`src/rtl/boid_pair_sequencer.sv`:
```
`default_nettype none
// ============================================================================
// Module  : boid_pair_sequencer
// Brief   : Frame-level all-pairs sequencer for the boid force/velocity
//           datapath: own-state read, neighbour stream, drain, field write-back.
// Revision: 1.0 - initial release
// ============================================================================
module boid_pair_sequencer #(
    parameter int N_BOIDS  = 2,
    parameter int DP_LAT   = 2,
    parameter int W_FIELDS = 7,
    localparam int IW      = $clog2(N_BOIDS) + 1
) (
    input  logic                clk,
    input  logic                reset,
    input  logic                en,
    input  logic [IW-1:0]       num_active,
    output logic [IW-1:0]       which_boid,
    output logic [IW-1:0]       other_boid,
    output logic                r_en_tot,
    output logic                r_en_itr,
    output logic                dp_en,
    output logic [W_FIELDS-1:0] w_en,
    output logic                busy,
    output logic                done,
    output logic                overrun
);

    localparam int c_cnt_max = (DP_LAT > W_FIELDS) ? DP_LAT : W_FIELDS;
    localparam int c_cnt_w   = (c_cnt_max > 1) ? $clog2(c_cnt_max) : 1;

    localparam logic [IW-1:0]      c_n_max      = IW'(N_BOIDS);
    localparam logic [c_cnt_w-1:0] c_drain_last = c_cnt_w'(DP_LAT - 1);
    localparam logic [c_cnt_w-1:0] c_write_last = c_cnt_w'(W_FIELDS - 1);

    localparam logic [2:0] c_st_idle    = 3'd0;
    localparam logic [2:0] c_st_rd_self = 3'd1;
    localparam logic [2:0] c_st_iter    = 3'd2;
    localparam logic [2:0] c_st_drain   = 3'd3;
    localparam logic [2:0] c_st_write   = 3'd4;

    // Sequencing state
    logic [2:0]          r_state;
    logic [IW-1:0]       r_n;
    logic [IW-1:0]       r_i;
    logic [IW-1:0]       r_j;
    logic [c_cnt_w-1:0]  r_cnt;
    logic                r_fin;

    // Registered outputs
    logic [IW-1:0]       r_which_boid;
    logic [IW-1:0]       r_other_boid;
    logic                r_tot_strb;
    logic                r_itr_strb;
    logic                r_dp_en;
    logic [W_FIELDS-1:0] r_w_en;
    logic                r_busy;
    logic                r_done;
    logic                r_overrun;

    // Next-state values
    logic [2:0]          w_state_nx;
    logic [IW-1:0]       w_n_nx;
    logic [IW-1:0]       w_i_nx;
    logic [IW-1:0]       w_j_nx;
    logic [c_cnt_w-1:0]  w_cnt_nx;
    logic                w_fin_nx;
    logic                w_overrun_nx;

    // Next output values
    logic [IW-1:0]       w_which_d;
    logic [IW-1:0]       w_other_d;
    logic                w_tot_d;
    logic                w_itr_d;
    logic                w_dp_d;
    logic [W_FIELDS-1:0] w_we_d;
    logic                w_busy_d;
    logic                w_done_d;

    logic                w_accept;
    logic [IW-1:0]       w_n_clamp;
    logic [IW-1:0]       w_j_p1;
    logic [IW-1:0]       w_j_p2;
    logic [IW-1:0]       w_j_inc;
    logic [IW-1:0]       w_i_p1;

    // Outputs trail the state by one cycle, so a start is refused until the
    // registered busy flag has also dropped (the done cycle accepts again).
    assign w_accept  = en && (r_state == c_st_idle) && !r_busy;
    assign w_n_clamp = (num_active > c_n_max) ? c_n_max : num_active;
    assign w_j_p1    = r_j + IW'(1);
    assign w_j_p2    = r_j + IW'(2);
    assign w_j_inc   = (w_j_p1 == r_i) ? w_j_p2 : w_j_p1;
    assign w_i_p1    = r_i + IW'(1);

    always_ff @(posedge clk) begin
        if (reset) begin
            r_state      <= c_st_idle;
            r_n          <= '0;
            r_i          <= '0;
            r_j          <= '0;
            r_cnt        <= '0;
            r_fin        <= 1'b0;
            r_which_boid <= '0;
            r_other_boid <= '0;
            r_tot_strb   <= 1'b0;
            r_itr_strb   <= 1'b0;
            r_dp_en      <= 1'b0;
            r_w_en       <= '0;
            r_busy       <= 1'b0;
            r_done       <= 1'b0;
            r_overrun    <= 1'b0;
        end else begin
            r_state      <= w_state_nx;
            r_n          <= w_n_nx;
            r_i          <= w_i_nx;
            r_j          <= w_j_nx;
            r_cnt        <= w_cnt_nx;
            r_fin        <= w_fin_nx;
            r_which_boid <= w_which_d;
            r_other_boid <= w_other_d;
            r_tot_strb   <= w_tot_d;
            r_itr_strb   <= w_itr_d;
            r_dp_en      <= w_dp_d;
            r_w_en       <= w_we_d;
            r_busy       <= w_busy_d;
            r_done       <= w_done_d;
            r_overrun    <= w_overrun_nx;
        end
    end

    always_comb begin
        w_state_nx   = r_state;
        w_n_nx       = r_n;
        w_i_nx       = r_i;
        w_j_nx       = r_j;
        w_cnt_nx     = r_cnt;
        w_fin_nx     = 1'b0;
        w_overrun_nx = r_overrun;

        if (w_accept) begin
            w_overrun_nx = 1'b0;
        end else if (en) begin
            w_overrun_nx = 1'b1;
        end

        case (r_state)
            c_st_idle: begin
                if (w_accept) begin
                    w_n_nx   = w_n_clamp;
                    w_i_nx   = '0;
                    w_cnt_nx = '0;
                    if (w_n_clamp == '0) begin
                        w_fin_nx = 1'b1;
                    end else begin
                        w_state_nx = c_st_rd_self;
                    end
                end
            end
            c_st_rd_self: begin
                w_cnt_nx = '0;
                if (r_n > IW'(1)) begin
                    w_state_nx = c_st_iter;
                    w_j_nx     = (r_i == '0) ? IW'(1) : '0;
                end else begin
                    w_state_nx = c_st_drain;
                end
            end
            c_st_iter: begin
                if (w_j_inc >= r_n) begin
                    w_state_nx = c_st_drain;
                    w_cnt_nx   = '0;
                end else begin
                    w_j_nx = w_j_inc;
                end
            end
            c_st_drain: begin
                if (r_cnt == c_drain_last) begin
                    w_state_nx = c_st_write;
                    w_cnt_nx   = '0;
                end else begin
                    w_cnt_nx = r_cnt + c_cnt_w'(1);
                end
            end
            c_st_write: begin
                if (r_cnt == c_write_last) begin
                    w_cnt_nx = '0;
                    if (w_i_p1 < r_n) begin
                        w_i_nx     = w_i_p1;
                        w_state_nx = c_st_rd_self;
                    end else begin
                        w_state_nx = c_st_idle;
                        w_fin_nx   = 1'b1;
                    end
                end else begin
                    w_cnt_nx = r_cnt + c_cnt_w'(1);
                end
            end
            default: begin
                w_state_nx = c_st_idle;
            end
        endcase
    end

    // Output decode of the current state; registered on the next edge
    always_comb begin
        w_which_d = r_which_boid;
        w_other_d = r_other_boid;
        w_tot_d   = 1'b0;
        w_itr_d   = 1'b0;
        w_dp_d    = r_itr_strb;
        w_we_d    = '0;
        w_busy_d  = (r_state != c_st_idle);
        w_done_d  = r_fin;

        case (r_state)
            c_st_idle: begin
                w_which_d = '0;
                w_other_d = '0;
            end
            c_st_rd_self: begin
                w_which_d = r_i;
                w_tot_d   = 1'b1;
            end
            c_st_iter: begin
                w_which_d = r_i;
                w_other_d = r_j;
                w_itr_d   = 1'b1;
            end
            c_st_drain: begin
                w_which_d = r_i;
            end
            c_st_write: begin
                w_which_d = r_i;
                w_we_d    = W_FIELDS'(1) << r_cnt;
            end
            default: begin
                w_which_d = '0;
            end
        endcase
    end

    assign which_boid = r_which_boid;
    assign other_boid = r_other_boid;
    assign r_en_tot   = r_tot_strb;
    assign r_en_itr   = r_itr_strb;
    assign dp_en      = r_dp_en;
    assign w_en       = r_w_en;
    assign busy       = r_busy;
    assign done       = r_done;
    assign overrun    = r_overrun;

endmodule
`default_nettype wire

```
`config.mk`:
```
export PLATFORM = asap7
export DESIGN_NAME = boid_pair_sequencer
export DESIGN_NICKNAME = d
export VERILOG_FILES = /design/src/rtl/boid_pair_sequencer.sv
export SDC_FILE = /design/constraint.sdc
export NUM_CORES = 1
export LEC_CHECK = 0
export BUFFER_PORTS_ARGS = -buffer_cell BUFx3_ASAP7_75t_R
export CORE_MARGIN = 2
export CORE_UTILIZATION = 50
export CORNER = WC
export DETAILED_ROUTE_END_ITERATION = 16
export PLACE_DENSITY = 0.81
export RECOVER_POWER = 25
export SLEW_MARGIN = 10
export SYNTH_ARGS = -nofsm -noshare
export SYNTH_HDL_FRONTEND = slang
export SYNTH_SLANG_ARGS = --single-unit
```
`constraint.sdc`:
```
# times in ps, capacitances in fF
create_clock -name clk -period 625 [get_ports clk]
set_clock_uncertainty 15 [all_clocks]
set_input_delay 62.5 -clock clk [delete_from_list [all_inputs] [get_ports clk]]
set_output_delay 62.5 -clock clk [all_outputs]
set_load 5 [all_outputs]
```
==> impl_results.md, run 1 <==
- Worst R2R Setup Slack: approximately 120 ps
- Syn Nets: 201
- Cell Rows: 25
- Setup TNS: 0 ps
- Worst slew pin tran: about 190 ps
- Via count: roughly 1600
- Critical path class: reg -> reg
- Crit path capture: r_state[2]$_SDFFE_PP0P_
- Largest net degree at the start of global routing: 16
- Worst Setup SP: r_state[1]$_SDFFE_PP0P_
- Synth area leaders: DFFHQNx1, AO21x1, INVx1
- Antenna Nets Post-Route: 0
- Reg-to-Reg End: r_state[2]$_SDFFE_PP0P_
- Unrepaired setup endpoints after global routing: false
- Placement Cell Area: around 26 um^2
- Final Core Density: 0.563
- Final hold viol count: 0
- VDD IR-drop max: around 0.0013 V
- Seq/Total Area, Yosys: 0.359
- Area added between synthesis and finish: 7.97%
- Grt ovf: 0
- Die X: approximately 11 um
- DIE AREA: approximately 120 um^2
- Cts bufs inserted: 5
- DPL Wire Length: approximately 300 um
- Placed insts: between 200 and 300
- Hold crit path type: in -> reg
- Top cell type's share of synthesized area: 0.359
- First-pass GRT wire length: between 600 and 700 um
- Pins Over Slew Limit: 0
- Reg clk slew, reported paths: around 41 ps
- CTS tree: done
- RePlAce Congestion: between 0.4 and 0.5
- Routed length per instance: between 1 and 1.5 um
- Status: complete, no violations
- H-tree levels: 2
- Design area: 26.3 um^2
- Antenna cell count: 0
- RR Startpoint: r_state[1]$_SDFFE_PP0P_
- Clock Tree Root: BUFx2
- Clk sink count: 30
- Post-CTS Setup Repair Bufs: 0
- Cell accounting for the most synthesized area: DFFHQNx1
- CP startpoint kind: register
- Core ar.: roughly 47 um^2
- Synth warnings: 1
- Detailed Routing Iterations Pass 1: 2
- Mapped Cells: 196
- Critical Path AT: between 500 and 600 ps
- PortBufs: 21
- Max-slew headroom: 0.402
- Initial Util: 0.522
- CP cell instances: NAND2x2 -> NOR2x2 -> AO32x1 -> OR2x2 -> OR5x1 -> AOI21x1
- Reg2reg path depth: 6
- DRT iter0 DRCs: 39
- Post-layout nets: 212
- Part of the cycle the worst path needs: 0.813
- # IOs: 22
- Vias in the first global route: between 1000 and 1500
- Cts repair resizes: 0
- Remaining DRCs: 0
- Die height: about 11 um
- Tmin final: roughly 500 ps
- Post-synthesis cell area: about 24 um^2
- Critical Path RT: ~670 ps
- Post-Syn Area per Cell: between 0.1 and 0.15 um^2
- Fmax: 1970 MHz
- # hold bufs at CTS: 0
- Post-Route WL: about 380 um
- GR Util All Layers: 0.0397
- Vias/cell: about 6.3
- Yosys reg bits: 30
- Max Root-Sink Buffers: 2
- Share of layout cells above drive strength 1: 0.293
- # Max-Cap Violations: 0
- Setup crit end kind: register
- Critical path fanouts, max: 15
- Power per cell area: approximately 6000 nW/um^2
- Synth cell types: 36
- Crit-path max cell delay: 155 ps
- Critical path's slowest cell: DFFHQNx1
- Worst skew pair latency: between 70 and 80 ps
- Final Non-Filler Cells: ~260
- Leakage power: between 0.3 and 0.4 uW
- Finish-stage setup viols: 0
==> routing by layer <==
| layer | global-route usage | routed length, um | share of wire | vias up |
|---|---|---|---|---|
| M5 | 0.0125 | 12 | 0.032 | 0 |
| M7 | 0 | 0 | 0 | - |
| M4 | 0.0207 | 39 | 0.10 | 16 |
| M6 | 0 | 0 | 0 | 0 |
| M1 | - | - | - | 684 |
| M3 | 0.0717 | 169 | 0.44 | 109 |
| M2 | 0.0891 | 158 | 0.42 | 826 |
==> worst min path at each step <==
stage	startpoint	cells after the start	endpoint	slack, ps
floorplan	r_fin$_SDFF_PP0_	1	done$_SDFF_PP0_	57
global placement	r_fin$_SDFF_PP0_	1	done$_SDFF_PP0_	57
detailed placement	r_fin$_SDFF_PP0_	1	done$_SDFF_PP0_	60
CTS	reset	2	other_boid[1]$_SDFFE_PP0P_	8
global route	reset	2	other_boid[0]$_SDFFE_PP0P_	5
finish	reset	2	other_boid[1]$_SDFFE_PP0P_	9
==> Yosys cell counts <==
cell and count:
BUFx3 1, AOI21x1 7, OR2x2 2, OR4x2 2, NAND2x2 2, DFFHQNx1 30
NAND2x1 6, AND4x2 1, NAND3x1 2, NOR2x1 14, AND2x2 4, AO22x1 1
INVx1 33, AND3x1 5, OR5x1 1, BUFx2 9, AOI211x1 5, OR3x1 13
AO21x2 1, OA211x2 7, AND3x2 2, OR3x2 2, BUFx8 2, INVx5 1
BUFx12f 1, OR4x1 3, NOR2x2 1, AOI221x1 1, BUFx6f 4, OA21x2 5
AND5x1 1, AO221x1 2, BUFx4f 1, AO22x2 1, AO21x1 17, AO32x1 6
==> layout make-up <==
class | instances | area [um^2]
Clock buffer | 8 | 0.758
Timing Repair Buffer | 22 | 1.78
Sequential cell | 30 | 8.75
Inverter | 34 | 1.55
Multi-Input combinational cell | 114 | 12.0
Tap cell | 50 | 1.46
Fill cell | 244 | 20.4
==> worst max-delay path, delay by kind of cell (launching register included) <==
kind / cells / cell delay (ps)
AO/OA/AOI/OAI: 2 / 94
AND/OR/NAND/NOR: 4 / 224
flip-flops: 1 / 155
==> flip-flops by register name, indices dropped and copies added (netlist names), 2 cells and up <==
name,flops
r_j,2
r_cnt,3
r_i,2
other_boid,2
w_en,7
r_n,2
r_state,3
which_boid,2
==> metrics by stage <==
stage | total power, uW | hold slack (ps) | worst slack (ps)
2_1_floorplan | 133 | 56.7 | 161
3_5_place_dp | 130 | 59.8 | 122
4_1_cts | 158 | 7.59 | 120
5_1_grt | 163 | 5.31 | 100
3_3_place_gp | 129 | 57.3 | 130
6_report | 157 | 8.53 | 117
==> cells in the final DEF, fill, tap and decap left out <==
cell type	n
OR4x2	2
AO22x2	1
BUFx2	16
DFFHQNx1	30
AO21x2	1
AO221x1	2
OR3x1	13
AOI221x1	1
NOR2x2	1
BUFx4f	1
AND2x2	4
AND5x1	1
AOI21x1	7
AND4x2	1
OR5x1	1
BUFx3	12
NAND2x2	2
NOR2x1	14
INVx5	1
AOI211x1	5
OA211x2	7
OA21x2	5
BUFx10	1
NAND2x1	6
OR3x2	2
AND3x2	2
OR2x2	2
OR4x1	3
AO32x1	6
AO21x1	17
NAND3x1	2
AO22x1	1
AND3x1	5
INVx1	33
==> kinds of logic (layout without fill, tap and decap cells) <==
group                  after synthesis  in the layout  synth area share
buffers and inverters               52             64             0.148
AOI/OAI and AO/OA                   53             53             0.250
DFF                                 30             30             0.359
and+or+nand+nor                     61             61             0.243
==> where the power goes <==
group,internal [uW],switching [uW],total (uW)
Combinational,30.4,31.1,61.7
Clock,15.0,14.4,29.5
Sequential,54.1,12.1,66.3
Note: power is estimated with default switching activity, not from simulation.
==> inputs of run 2 (changes only) <==
- PLACE_DENSITY: 0.81 -> 0.83
- clock period: 625 -> 450 ps (I/O delays scaled with it)
==> impl_results.md, run 2 (synthesized netlist as in run 1, its figures left out) <==
- Multi-input logic area: 12.0 um^2 (unchanged)
- Antenna cell count: 0 (unchanged)
- H-tree levels: 2 (unchanged)
- First-pass GRT wire length: 726 um (+13%)
- Placement Cell Area: 27.1 um^2 (+5.7%)
- DIE AREA: 120 um^2 (unchanged)
- Hold crit path type: in -> reg
- Clock power share: 0.181 (-0.006)
- Clk sink count: 30 (unchanged)
- DRT iter0 DRCs: 52 (+33%)
- Power per cell area: 8210 nW/um^2 (+37%)
- Sw power: 84.7 uW (+47%)
- Sw frac: 0.366 (about the same)
- Critical Path AT: 480 ps (-69 ps)
- CTS tree: done
- Die X: 11.0 um (unchanged)
- Vias in the first global route: 1638 (+14%)
- CP cell instances: BUFx2 -> AO21x1 -> AO22x2 -> AOI221x1 -> OR5x1 -> AOI21x1
- Unrepaired setup endpoints after global routing: true
- Initial Util: 0.522 (unchanged)
- DPL Wire Length: 333 um (+13%)
- GR Util All Layers: 0.0449 (+0.00521)
- Remaining DRCs: 0 (unchanged)
- Leakage power: 0.362 uW (+12%)
- Sequential Power Share: 0.358 (-0.063)
- Finish-stage setup viols: 0 (unchanged)
- M4 WL: 43 um (+10%)
- Cell Int Power: 146 uW (+47%)
- Final hold viol count: 0 (unchanged)
- Crit-path max cell delay: 116 ps (-39 ps)
- Core ar.: 46.7 um^2 (unchanged)
- Worst slew pin tran: 137 ps (-54.2 ps)
- Die height: 11.0 um (unchanged)
- # fillers: 247 (+1.2%)
- Via count: 1770 (+8.3%)
- Cts repair resizes: 0 (unchanged)
- Cell Rows: 25 (unchanged)
- Routed length per instance: 1.55 um (+5.1%)
- Max reg flops: 7 (unchanged)
- # Max-Cap Violations: 0 (unchanged)
- Cts bufs inserted: 5 (unchanged)
- Critical path fanouts, max: 8 (-7)
- Antenna Nets Post-Route: 0 (unchanged)
- M3 routed WL: 209 um (+24%)
- Post-layout nets: 237 (+12%)
- Design area: 28.2 um^2 (+7.3%)
- Worst R2R Setup Slack: 7 ps (-110 ps)
- Worst Setup SP: r_i[0]$_SDFFE_PP0P_
- Delay-heaviest family, CP: compound AO/OA/AOI/OAI gates
- Clock Tree Root: BUFx2
- RePlAce Congestion: 0.502 (+2.4%)
- Placed insts: 269 (+7.6%)
- Setup crit end kind: register
- Critical path class: reg -> reg
- Worst skew pair latency: 74 ps (about the same)
- Pins Over Slew Limit: 0 (unchanged)
- # IOs: 22 (unchanged)
- Part of the cycle the worst path needs: 0.985 (+0.172)
- Hold Crit Start: reset
- RR Startpoint: r_i[0]$_SDFFE_PP0P_
- M2 wire length: 175 um (+11%)
- CP startpoint kind: register
- Grt ovf: 0 (unchanged)
- Final Non-Filler Cells: 283 (+9.7%)
- Final Core Density: 0.604 (+0.0413)
- Share of layout cells above drive strength 1: 0.369 (+0.0758)
- Comb pwr share: 0.462 (+0.070)
- Max Root-Sink Buffers: 2 (unchanged)
- Critical path's slowest cell: DFFHQNx1
- Fin Hold WS: 15.6 ps (+7.08 ps)
- Reg clk slew, reported paths: 44 ps (+3 ps)
- WP buf/inv: 1 (+1)
- Most common cell after layout, fill and taps aside: BUFx2
- Largest net degree at the start of global routing: 16 (unchanged)
- Post-Route WL: 438 um (+15%)
- Area added between synthesis and finish: 15.9%
- Max-slew headroom: 0.572 (+0.169)
- Critical Path RT: 486 ps (-179 ps)
- VDD IR-drop max: 0.00216 V (+63%)
- Most frequent cells in the layout: BUFx2, INVx1, DFFHQNx1, AO21x1
- Detailed Routing Iterations Pass 1: 4 (+2)
- Tmin final: 443 ps (-64.8 ps)
- Vias/cell: 6.25 (-1.3%)
- Status: complete, no violations
- PortBufs: 21 (unchanged)
- Fmax: 2260 MHz (+15%)
- Sequential cell area: 8.75 um^2 (unchanged)
-- run 2: cell count changes in the layout (fill, tap and decap cells not counted) --
cell,previous run,this run
BUFx2,16,38
BUFx3,12,14
BUFx6f,0,1
-- run 2: cell type report --
class                   instances  share of cell area
repair buffers                 47               0.131
flip-flops and latches         30               0.310
inverters                      34              0.0548
clock buffers                   8              0.0269
multi-input cells             114               0.425
well taps                      50              0.0517
-- run 2: worst register-to-register path, stage delays in order (launching register included) --
cell	delay, ps
DFFHQNx1	116
BUFx2	62
AO21x1	35
AO22x2	38
AOI221x1	50
OR5x1	85
AOI21x1	20
-- run 2: worst paths after layout --
kind | endpoint | cells past startpoint
hold / removal | other_boid[1]$_SDFFE_PP0P_ | 3
setup / recovery | r_state[2]$_SDFFE_PP0P_ | 6
setup reg to reg | r_state[2]$_SDFFE_PP0P_ | 6
hold reg to reg | done$_SDFF_PP0_ | 1
-- run 2: metal layers --
layer | up-vias | GRT usage | part of all wire
M7 | - | 0 | 0
M4 | 16 | 0.0197 | 0.098
M5 | 0 | 0.0111 | 0.018
M6 | 0 | 0 | 0
M1 | 734 | - | -
M2 | 923 | 0.0978 | 0.40
M3 | 97 | 0.0887 | 0.48
-- run 2: power by group through the flow --
stage               combinational [uW]  sequential (uW)  clock [uW]
CTS                                105             83.5        42.1
finish                             107             82.8        41.8
global route                       112             83.3        44.4
floorplan                          101             82.8           0
detailed placement                 104             86.2           0
global placement                   103             86.0           0
-- run 2: repair_timing --
action / in CTS / in global routing
hold endpoints to repair: 10 / 2
setup buffers: 0 / 1
setup endpoints to repair: 0 / 6
hold buffers: 3 / 2
-- run 2: metrics by stage --
step / setup slack (ps) / total power, uW / TNS, ps
global placement: 16.8 / 189 / 0
finish: 6.58 / 231 / 0
global route: -4.96 / 239 / -12.3
detailed placement: 9.18 / 190 / 0
CTS: 4.52 / 231 / 0
floorplan: -10.9 / 184 / -10.9
==> inputs of run 3 (changes only) <==
- ABC_AREA: default -> 1
==> impl_results.md, run 3 <==
- Reg clk slew, reported paths: 48 ps (+3 ps)
- Placed insts: 271 (+0.74%)
- DIE AREA: 121 um^2 (+0.46%)
- # Max-Cap Violations: 0 (unchanged)
- Sw power: 110 uW (+30%)
- Top cell type's share of synthesized area: 0.357 (-0.00257)
- Remaining DRCs: 0 (unchanged)
- DRT iter0 DRCs: 37 (-29%)
- Antenna cell count: 0 (unchanged)
- Top-count cell post-synth: INVx1
- Seq/Total Area, Yosys: 0.357 (-0.00257)
- Via count: 1584 (-11%)
- Detailed Routing Iterations Pass 1: 3 (-1)
- Critical path fanouts, max: 5 (-3)
- Max Root-Sink Buffers: 2 (unchanged)
- H-tree levels: 2 (unchanged)
- First-pass GRT wire length: 653 um (-10%)
- Sequential cell area: 8.76 um^2 (+0.17%)
- Primary FF master, synth: DFFHQNx1
- Die X: 11.0 um (+0.23%)
- Mapped Cells: 206 (+5.1%)
- Area added between synthesis and finish: 14.5%
- Setup crit end kind: register
- Cell Rows: 25 (unchanged)
- Syn Nets: 211 (+5.0%)
- Worst slew pin tran: 182 ps (+45.1 ps)
- Leakage power: 0.356 uW (-1.8%)
- Design area: 28.1 um^2 (-0.52%)
- Max reg flops: 7 (unchanged)
- VDD IR-drop max: 0.00239 V (+11%)
- Max-slew headroom: 0.431 (-0.141)
- Multi-input logic area: 12.6 um^2 (+5.0%)
- Max Used Layer: M5
- M3 routed WL: 172 um (-18%)
- Cell accounting for the most synthesized area: DFFHQNx1
- Sequential Power Share: 0.331 (-0.027)
- Hold crit path type: in -> reg
- Final Core Density: 0.601 (-0.00313)
- M4 WL: 29 um (-33%)
- Clock power share: 0.174 (-0.007)
- Setup TNS: 0 ps (unchanged)
- CTS tree: done
- Pins Over Slew Limit: 0 (unchanged)
- Sw frac: 0.419 (+0.0527)
- Critical Path AT: 469 ps (-11 ps)
- Tmin final: 430 ps (-13.2 ps)
- Status: complete, no violations
- Placement Cell Area: 27.1 um^2 (-0.11%)
- Critical path class: reg -> reg
- Fin Hold WS: 11.9 ps (-3.70 ps)
- Most frequent cells in the layout: INVx1, DFFHQNx1, BUFx2, AND3x1, NOR2x1
- Post-synthesis cell area: 24.5 um^2 (+0.72%)
- Final hold viol count: 0 (unchanged)
- Asr flop ratio synth: 0 (unchanged)
- Core ar.: 46.7 um^2 (unchanged)
- Die height: 11.0 um (+0.23%)
- Largest net degree at the start of global routing: 19 (+3)
- Post-layout nets: 237 (unchanged)
- Part of the cycle the worst path needs: 0.956 (-0.0293)
- Cell Int Power: 153 uW (+4.5%)
- Post-Syn Area per Cell: 0.119 um^2 (-4.2%)
- Post-Route WL: 392 um (-11%)
- Power per cell area: 9400 nW/um^2 (+15%)
- Grt ovf: 0 (unchanged)
- DPL Wire Length: 319 um (-4.4%)
- Routed length per instance: 1.39 um (-11%)
- # fillers: 258 (+4.5%)
- Fmax: 2320 MHz (+3.1%)
- Antenna Nets Post-Route: 0 (unchanged)
- Top cells by count, synth: INVx1, DFFHQNx1, AND3x1, NOR2x1, NAND2x1
- Vias in the first global route: 1469 (-10%)
- GR Util All Layers: 0.0414 (-0.00353)
- Clk sink count: 30 (unchanged)
- RePlAce Congestion: 0.503 (+0.12%)
- CP startpoint kind: register
- Worst skew pair latency: 76 ps (+2 ps)
- Unrepaired setup endpoints after global routing: false
- Comb pwr share: 0.495 (+0.033)
- PortBufs: 21 (unchanged)
- Final Non-Filler Cells: 283 (unchanged)
- M2 wire length: 174 um (-0.57%)
- Cts bufs inserted: 5 (unchanged)
- Yosys reg bits: 30 (unchanged)
- Synth cell types: 29 (-19%)
- Finish-stage setup viols: 0 (unchanged)
- Synth warnings: 1 (unchanged)
- # IOs: 22 (unchanged)
- Synth area leaders: DFFHQNx1, INVx1, AOI21x1
- Clock Tree Root: BUFx2
- Share of layout cells above drive strength 1: 0.322 (-0.0472)
- Critical Path RT: 489 ps (+2 ps)
- Most common cell after layout, fill and taps aside: INVx1
- Post-CTS Setup Repair Bufs: 0 (unchanged)
- Vias/cell: 5.60 (-11%)
- Initial Util: 0.525 (+0.00375)
==> run 3: cell count changes in the layout (fill, tap and decap cells not counted), sizes merged, moves of 11 or more <==
| cell | before | now |
|---|---|---|
| NAND2 | 8 | 21 |
| BUF | 55 | 35 |
| OAI21 | 0 | 12 |
| AND3 | 7 | 18 |
| INV | 34 | 47 |
| OR3 | 15 | 1 |
==> run 3: worst max-delay path, cell delays in order, from the launching register on <==
cell and delay, ps:
DFFHQNx1 127, INVx3 33, NAND2x2 26, NAND2x1 26, AOI21x1 32, INVx2 22, NAND2x2 26, NAND2x2 27
NAND2x2 28, OAI21x1 24, NOR2x2 19
==> run 3: cell type report <==
type | instances | share of cell area
Clock inverter | 1 | 0.00260
Timing Repair Buffer | 28 | 0.0795
Inverter | 46 | 0.0774
Tap cell | 50 | 0.0520
Clock buffer | 7 | 0.0275
Sequential cell | 30 | 0.312
Multi-Input combinational cell | 121 | 0.449
==> run 3: worst paths after layout <==
check / from / end / slack (ps) / cells after the start
worst max-delay path: r_j[0]$_SDFFE_PP0P_ / r_state[2]$_SDFFE_PP0P_ / 20 / 10
worst min-delay path: num_active[1] / r_n[0]$_SDFFE_PP0P_ / 12 / 4
worst max register to register: r_j[0]$_SDFFE_PP0P_ / r_state[2]$_SDFFE_PP0P_ / 20 / 10
worst min register to register: r_fin$_SDFF_PP0_ / done$_SDFF_PP0_ / 51 / 1
==> run 3: routing by layer <==
| metal | vias up | global-route usage |
|---|---|---|
| M7 | - | 0 |
| M6 | 0 | 0 |
| M5 | 0 | 0.0189 |
| M4 | 13 | 0.0167 |
| M3 | 61 | 0.0719 |
| M2 | 820 | 0.0954 |
| M1 | 690 | - |
==> run 3: logic make-up after synthesis <==
group                  count (synthesis)  synth area share
buffers and inverters                 55             0.127
AND/OR/NAND/NOR                       78             0.321
flip-flops                            30             0.357
XOR/XNOR                               1           0.00654
AO/OA/AOI/OAI                         42             0.188
==> run 3: power groups by stage <==
stage                     sequential [uW]  combinational, uW  clock [uW]
final                                87.4                130        45.9
after global routing                 88.2                137        48.9
after CTS                            87.8                132        46.6
after detailed placement             90.6                132           0
after global placement               90.5                130           0
after floorplan                      89.4                118           0
==> run 3: repair_timing <==
action,in CTS,in global routing
endpoints found under the hold margin,11,2
resized for setup,0,1
endpoints found under the setup margin,0,1
hold buffers,3,1
==> run 3: metrics by stage <==
step	setup WS, ps	power [uW]
2_1_floorplan	49.2	208
3_3_place_gp	33.3	220
3_5_place_dp	24.1	222
4_1_cts	15.2	267
5_1_grt	0.234	274
6_report	19.8	264
